### config.mk
export PLATFORM = asap7
export DESIGN_NAME = fir_filter_param
export DESIGN_NICKNAME = d
export VERILOG_FILES = /design/src/rtl/fir_filter_param.sv
export SDC_FILE = /design/constraint.sdc
export NUM_CORES = 2
export LEC_CHECK = 0
export ABC_AREA = 0
export BUFFER_PORTS_ARGS = -buffer_cell BUFx4_ASAP7_75t_R
export CAP_MARGIN = 20
export CORE_UTILIZATION = 30
export CORNER = TC
export DETAILED_ROUTE_END_ITERATION = 16
export HOLD_SLACK_MARGIN = 15.0
export SKIP_LAST_GASP = 1
export SYNTH_ARGS = -nofsm -noshare
export SYNTH_HDL_FRONTEND = slang
export SYNTH_SLANG_ARGS = --single-unit
### constraint.sdc
# times in ps, capacitances in fF
create_clock -name clk -period 1460 [get_ports clk]
set_clock_uncertainty 10 [all_clocks]
set_input_delay 73 -clock clk [delete_from_list [all_inputs] [get_ports clk]]
set_output_delay 73 -clock clk [all_outputs]
set_load 1 [all_outputs]
### src/rtl/fir_filter_param.sv
// Parametrised direct-form FIR filter with a load-gated coefficient bank, a
// two-stage multiply/accumulate pipeline, optional output saturation and flush.
module fir_filter_param #(
  parameter int WIDTH = 10,
  parameter int NTAPS = 9,
  parameter bit SAT   = 1'b1
) (
  input  logic                   clk,
  input  logic                   rst,
  input  logic [WIDTH-1:0]       din,
  input  logic                   vin,
  input  logic [NTAPS*WIDTH-1:0] b,
  input  logic                   b_load,
  input  logic                   flush,
  output logic [WIDTH-1:0]       dout,
  output logic                   vout
);

  localparam int PW = 2 * WIDTH;
  localparam int AW = PW + $clog2(NTAPS);

  // Output range expressed at accumulator width so the clamp compares signed values.
  localparam logic signed [AW-1:0] MAX_V = {{(AW-WIDTH+1){1'b0}}, {(WIDTH-1){1'b1}}};
  localparam logic signed [AW-1:0] MIN_V = ~MAX_V;

  logic signed [WIDTH-1:0] x [NTAPS];
  logic signed [WIDTH-1:0] c [NTAPS];
  logic signed [PW-1:0]    p [NTAPS];
  logic                    v1;
  logic                    v2;
  logic signed [AW-1:0]    sum;
  logic signed [AW-1:0]    acc_sh;
  logic [WIDTH-1:0]        dout_next;

  // Stage 0: delay line and coefficient bank.
  always_ff @(posedge clk or posedge rst) begin
    if (rst) begin
      // NOTE: these arrays are plain registers, not RAM, so they are reset;
      // no stale sample or coefficient may contribute to an output after reset.
      for (int k = 0; k < NTAPS; k++) begin
        x[k] <= '0;
        c[k] <= '0;
      end
      v1 <= 1'b0;
    end else begin
      if (b_load) begin
        for (int k = 0; k < NTAPS; k++) c[k] <= b[k*WIDTH +: WIDTH];
      end
      if (flush) begin
        for (int k = 0; k < NTAPS; k++) x[k] <= '0;
        v1 <= 1'b0;
      end else if (vin) begin
        // NOTE: non-blocking assignments make every tap read the pre-edge value,
        // which is what turns this loop into a shift register.
        x[0] <= din;
        for (int k = 1; k < NTAPS; k++) x[k] <= x[k-1];
        v1 <= 1'b1;
      end else begin
        v1 <= 1'b0;
      end
    end
  end

  // Stage 1: one registered product per tap, using the coefficients in force before this edge.
  always_ff @(posedge clk or posedge rst) begin
    if (rst) begin
      for (int k = 0; k < NTAPS; k++) p[k] <= '0;
      v2 <= 1'b0;
    end else begin
      for (int k = 0; k < NTAPS; k++) p[k] <= PW'(x[k]) * PW'(c[k]);
      v2 <= v1 & ~flush;
    end
  end

  always_comb begin
    // NOTE: the accumulator starts from a default so every path assigns it (no latch),
    // and blocking assignments let each iteration see the previous partial sum.
    sum = '0;
    for (int k = 0; k < NTAPS; k++) sum = sum + AW'(p[k]);
  end

  // Arithmetic shift rounds toward -inf, matching the Q1.(WIDTH-1) product scaling.
  assign acc_sh = sum >>> (WIDTH - 1);

  always_comb begin
    dout_next = acc_sh[WIDTH-1:0];
    if (SAT) begin
      if (acc_sh > MAX_V)      dout_next = MAX_V[WIDTH-1:0];
      else if (acc_sh < MIN_V) dout_next = MIN_V[WIDTH-1:0];
    end
  end

  // Stage 2: output register; DOUT holds through bubbles and flushes.
  always_ff @(posedge clk or posedge rst) begin
    if (rst) begin
      dout <= '0;
      vout <= 1'b0;
    end else if (flush) begin
      vout <= 1'b0;
    end else if (v2) begin
      dout <= dout_next;
      vout <= 1'b1;
    end else begin
      vout <= 1'b0;
    end
  end

endmodule
==> summary.txt <==
CP Class = reg -> reg
Area leader, netlist = FAx1
Fraction of registers with async set/reset = 100%
Starting DRC count in detailed routing = 1067
Yosys top cell area share = 24.2%
DR pass1 iterations = 4
Total CTS buffers = 25
Initial core utilization = 30.2%
Worst Setup Start Kind = register
Clock Root Buffer = BUFx16f
DRC viols = 0
Ys flop type = DFFASRHQNx1
R2R setup slack = 397 ps
Vias = 46000
Layout cell share with drive strength beyond 1 = 31.1%
Final RePlAce weighted congestion = 0.583
Post-layout min period = 1063 ps
Row cnt = 183
Hold path startpoint = b[52]
F_max = 940 MHz
CTS tree = built
Worst slew pin tran = 241 ps
Total Routing Usage GR = 7.03%
Layout fillers = 11100
Ranking of synthesized cells by area = FAx1 24%, DFFASRHQNx1 19%, XNOR2x2 11%
Avg Cell Area, Syn = 0.125 sq um
First-pass GRT wire length = 24.3 mm
Max-Cap Viols = 0
Grt total ovfl = 0
Worst R2R Path Depth = 24
Hold EP = c[32]
Ports = 116
Worst Path Required = 1520 ps
Ant. Diodes = 0
HP Class = in -> reg
Post-synthesis cell type count = 42
Core Area = 2450 sq um
Worst hold path depth = 3
Fin Setup TNS = 0 ps
Fin crit share = 72.8%
Top-count cell post-synth = INVx1
Status = finished clean
Final HPWL DP = 12.6 mm
Clk sinks = 373
Ys Warns = 1
Post-layout net count = 7331
Synth top cells by count = 1404 x INVx1, 876 x FAx1, 814 x NOR2x1
Die outline height = 51.6 um
Total Die Area = 2660 sq um
CTS resizes = 0
Routed Wire Length = 15.3 mm
Vias in the first global route = 44800
Antenna-violating nets left = 0
RSZ-0062 raised after global routing = no
Clock Path Buffers = 3
Die width = 51.6 um
Slew headroom = 24.8%
Area delta synth->final = 6.95%
Yosys reg bits = 373
Worst EP arrival = 1123 ps
Routed len/inst = 2.24 um
Reg2reg end = p[119]
Worst skew pair latency = 92 ps
Vias per cell = 6.73
Setup Viol. Count Final = 0
Worst-path maximum fanout = 17
Htree depth = 1
Sequential cell area fraction in the yosys report = 19.2%
Critical R2R Launch = c[52]
Final Hold Fails = 0
Final Max Tran Viols = 0
Pin count of the biggest net entering global routing = 155
Cell Area, Synth = 738 sq um
CP Capture Type = register
Reg clk slew, reported paths = 16 ps
Mapped Cells = 5915
I/O Buffers = 115
[worst max-delay path by stage]
stage               start  endpoint  slack (ps)  depth (start not counted)
global route        c[52]    p[119]         365                         24
global placement    c[52]    p[119]         391                         24
detailed placement  c[52]    p[119]         405                         24
floorplan             rst      c[0]         340                          1
finish              c[52]    p[119]         397                         24
CTS                 c[52]    p[119]         405                         24
[metal layers]
layer	routed length, um	track usage (%)	up-vias	part of all wire, %
M1	-	-	15900	-
M2	5740	17.2	27700	38
M3	7830	14.7	2205	51
M4	1480	1.54	119	9.7
M5	233	0.691	0	1.5
M6	0	0	0	0
M7	0	0	-	0
[area by class of cell]
cell class / count / area (sq um) / area share [%]
clock inverter: 20 / 4.46 / 0.565
clock buffer: 26 / 10.8 / 1.36
tie: 373 / 16.3 / 2.07
timing repair buffer: 338 / 28.4 / 3.60
multi-input combinational: 3835 / 513 / 65.0
tap: 458 / 13.4 / 1.69
inverter: 1404 / 61.5 / 7.80
sequential: 373 / 141 / 17.9
[flip-flops by register name (all words and copies together) (netlist names)]
register / count
p: 180
c: 90
x: 90
dout: 10
v1: 1
v2: 1
vout: 1
[layout by cell type (no fill, tap or decap), types with 4 or more instances in the layout]
| cell type | netlist | final |
|---|---|---|
| AND3x1 | 36 | 36 |
| DFFASRHQNx1 | 373 | 373 |
| BUFx2 | 300 | 210 |
| AO22x1 | 11 | 11 |
| OR5x1 | 4 | 4 |
| BUFx4 | 0 | 115 |
| BUFx24 | 0 | 22 |
| OA22x2 | 4 | 4 |
| AO21x1 | 56 | 56 |
| CKINVDCx10 | 0 | 4 |
| OR4x1 | 26 | 26 |
| NAND2x1 | 241 | 241 |
| AND2x2 | 144 | 144 |
| FAx1 | 876 | 876 |
| INVx1 | 1404 | 1400 |
| XNOR2x2 | 488 | 488 |
| AOI22x1 | 12 | 12 |
| TIEHIx1 | 1 | 373 |
| XNOR2x1 | 8 | 8 |
| INVx4 | 0 | 4 |
| OA31x2 | 4 | 4 |
| NOR2x1 | 814 | 814 |
| OAI21x1 | 8 | 8 |
| OA21x2 | 138 | 138 |
| OR2x2 | 201 | 201 |
| OA211x2 | 114 | 114 |
| AOI21x1 | 9 | 9 |
| AO211x2 | 4 | 4 |
| BUFx3 | 1 | 10 |
| AO221x1 | 14 | 14 |
| MAJx2 | 271 | 271 |
| AOI211x1 | 4 | 4 |
| OR3x1 | 102 | 102 |
| XOR2x2 | 217 | 217 |
| AND4x1 | 11 | 11 |
[per-stage QoR]
step	setup slack (ps)	util (%)	hold slack [ps]	cells	instance area, sq um
final	397	32.3	27.3	6827	789
after global routing	365	32.3	21.9	6827	789
after CTS	405	32.3	15.1	6827	789
after detailed placement	405	31.0	41.0	6571	759
after global placement	391	31.0	40.1	6571	759
after floorplan	340	-	39.2	6287	754
[cell families (layout without fill, tap and decap cells)]
kind of cell | after synthesis | count (layout) | synth area share (%)
DFF | 373 | 373 | 19.2
xor gates and xnor gates | 713 | 713 | 15.5
buffers and inverters | 1706 | 1788 | 11.3
adders and majority gates | 1147 | 1147 | 29.0
AOI/OAI and AO/OA | 389 | 389 | 6.01
and+or+nand+nor | 1586 | 1586 | 18.9
other | 1 | 373 | 0.00593
[timing repair]
| item | in CTS | in global routing |
|---|---|---|
| endpoints found under the setup margin | 0 | 0 |
| setup buffers | 0 | 0 |
| hold buffers | 210 | 0 |
| hold endpoints to repair | 154 | 0 |
[worst max-delay path, stage by stage, from the launching register on]
cell and delay (ps):
DFFASRHQNx1 132, NOR2x1 41, FAx1 50, INVx1 21
FAx1 70, XOR2x2 49, FAx1 40, INVx1 19
FAx1 100, OR2x2 46, OA211x2 39, NOR2x1 18
AND3x1 33, FAx1 28, MAJx2 37, MAJx2 31
MAJx2 30, MAJx2 31, MAJx2 30, MAJx2 32
MAJx2 30, MAJx2 32, MAJx2 30, MAJx2 29
XNOR2x2 29
Power is left out: the tool's default activity adds up to more than one toggle a clock period on the data nets, which glitch-free logic cannot reach.
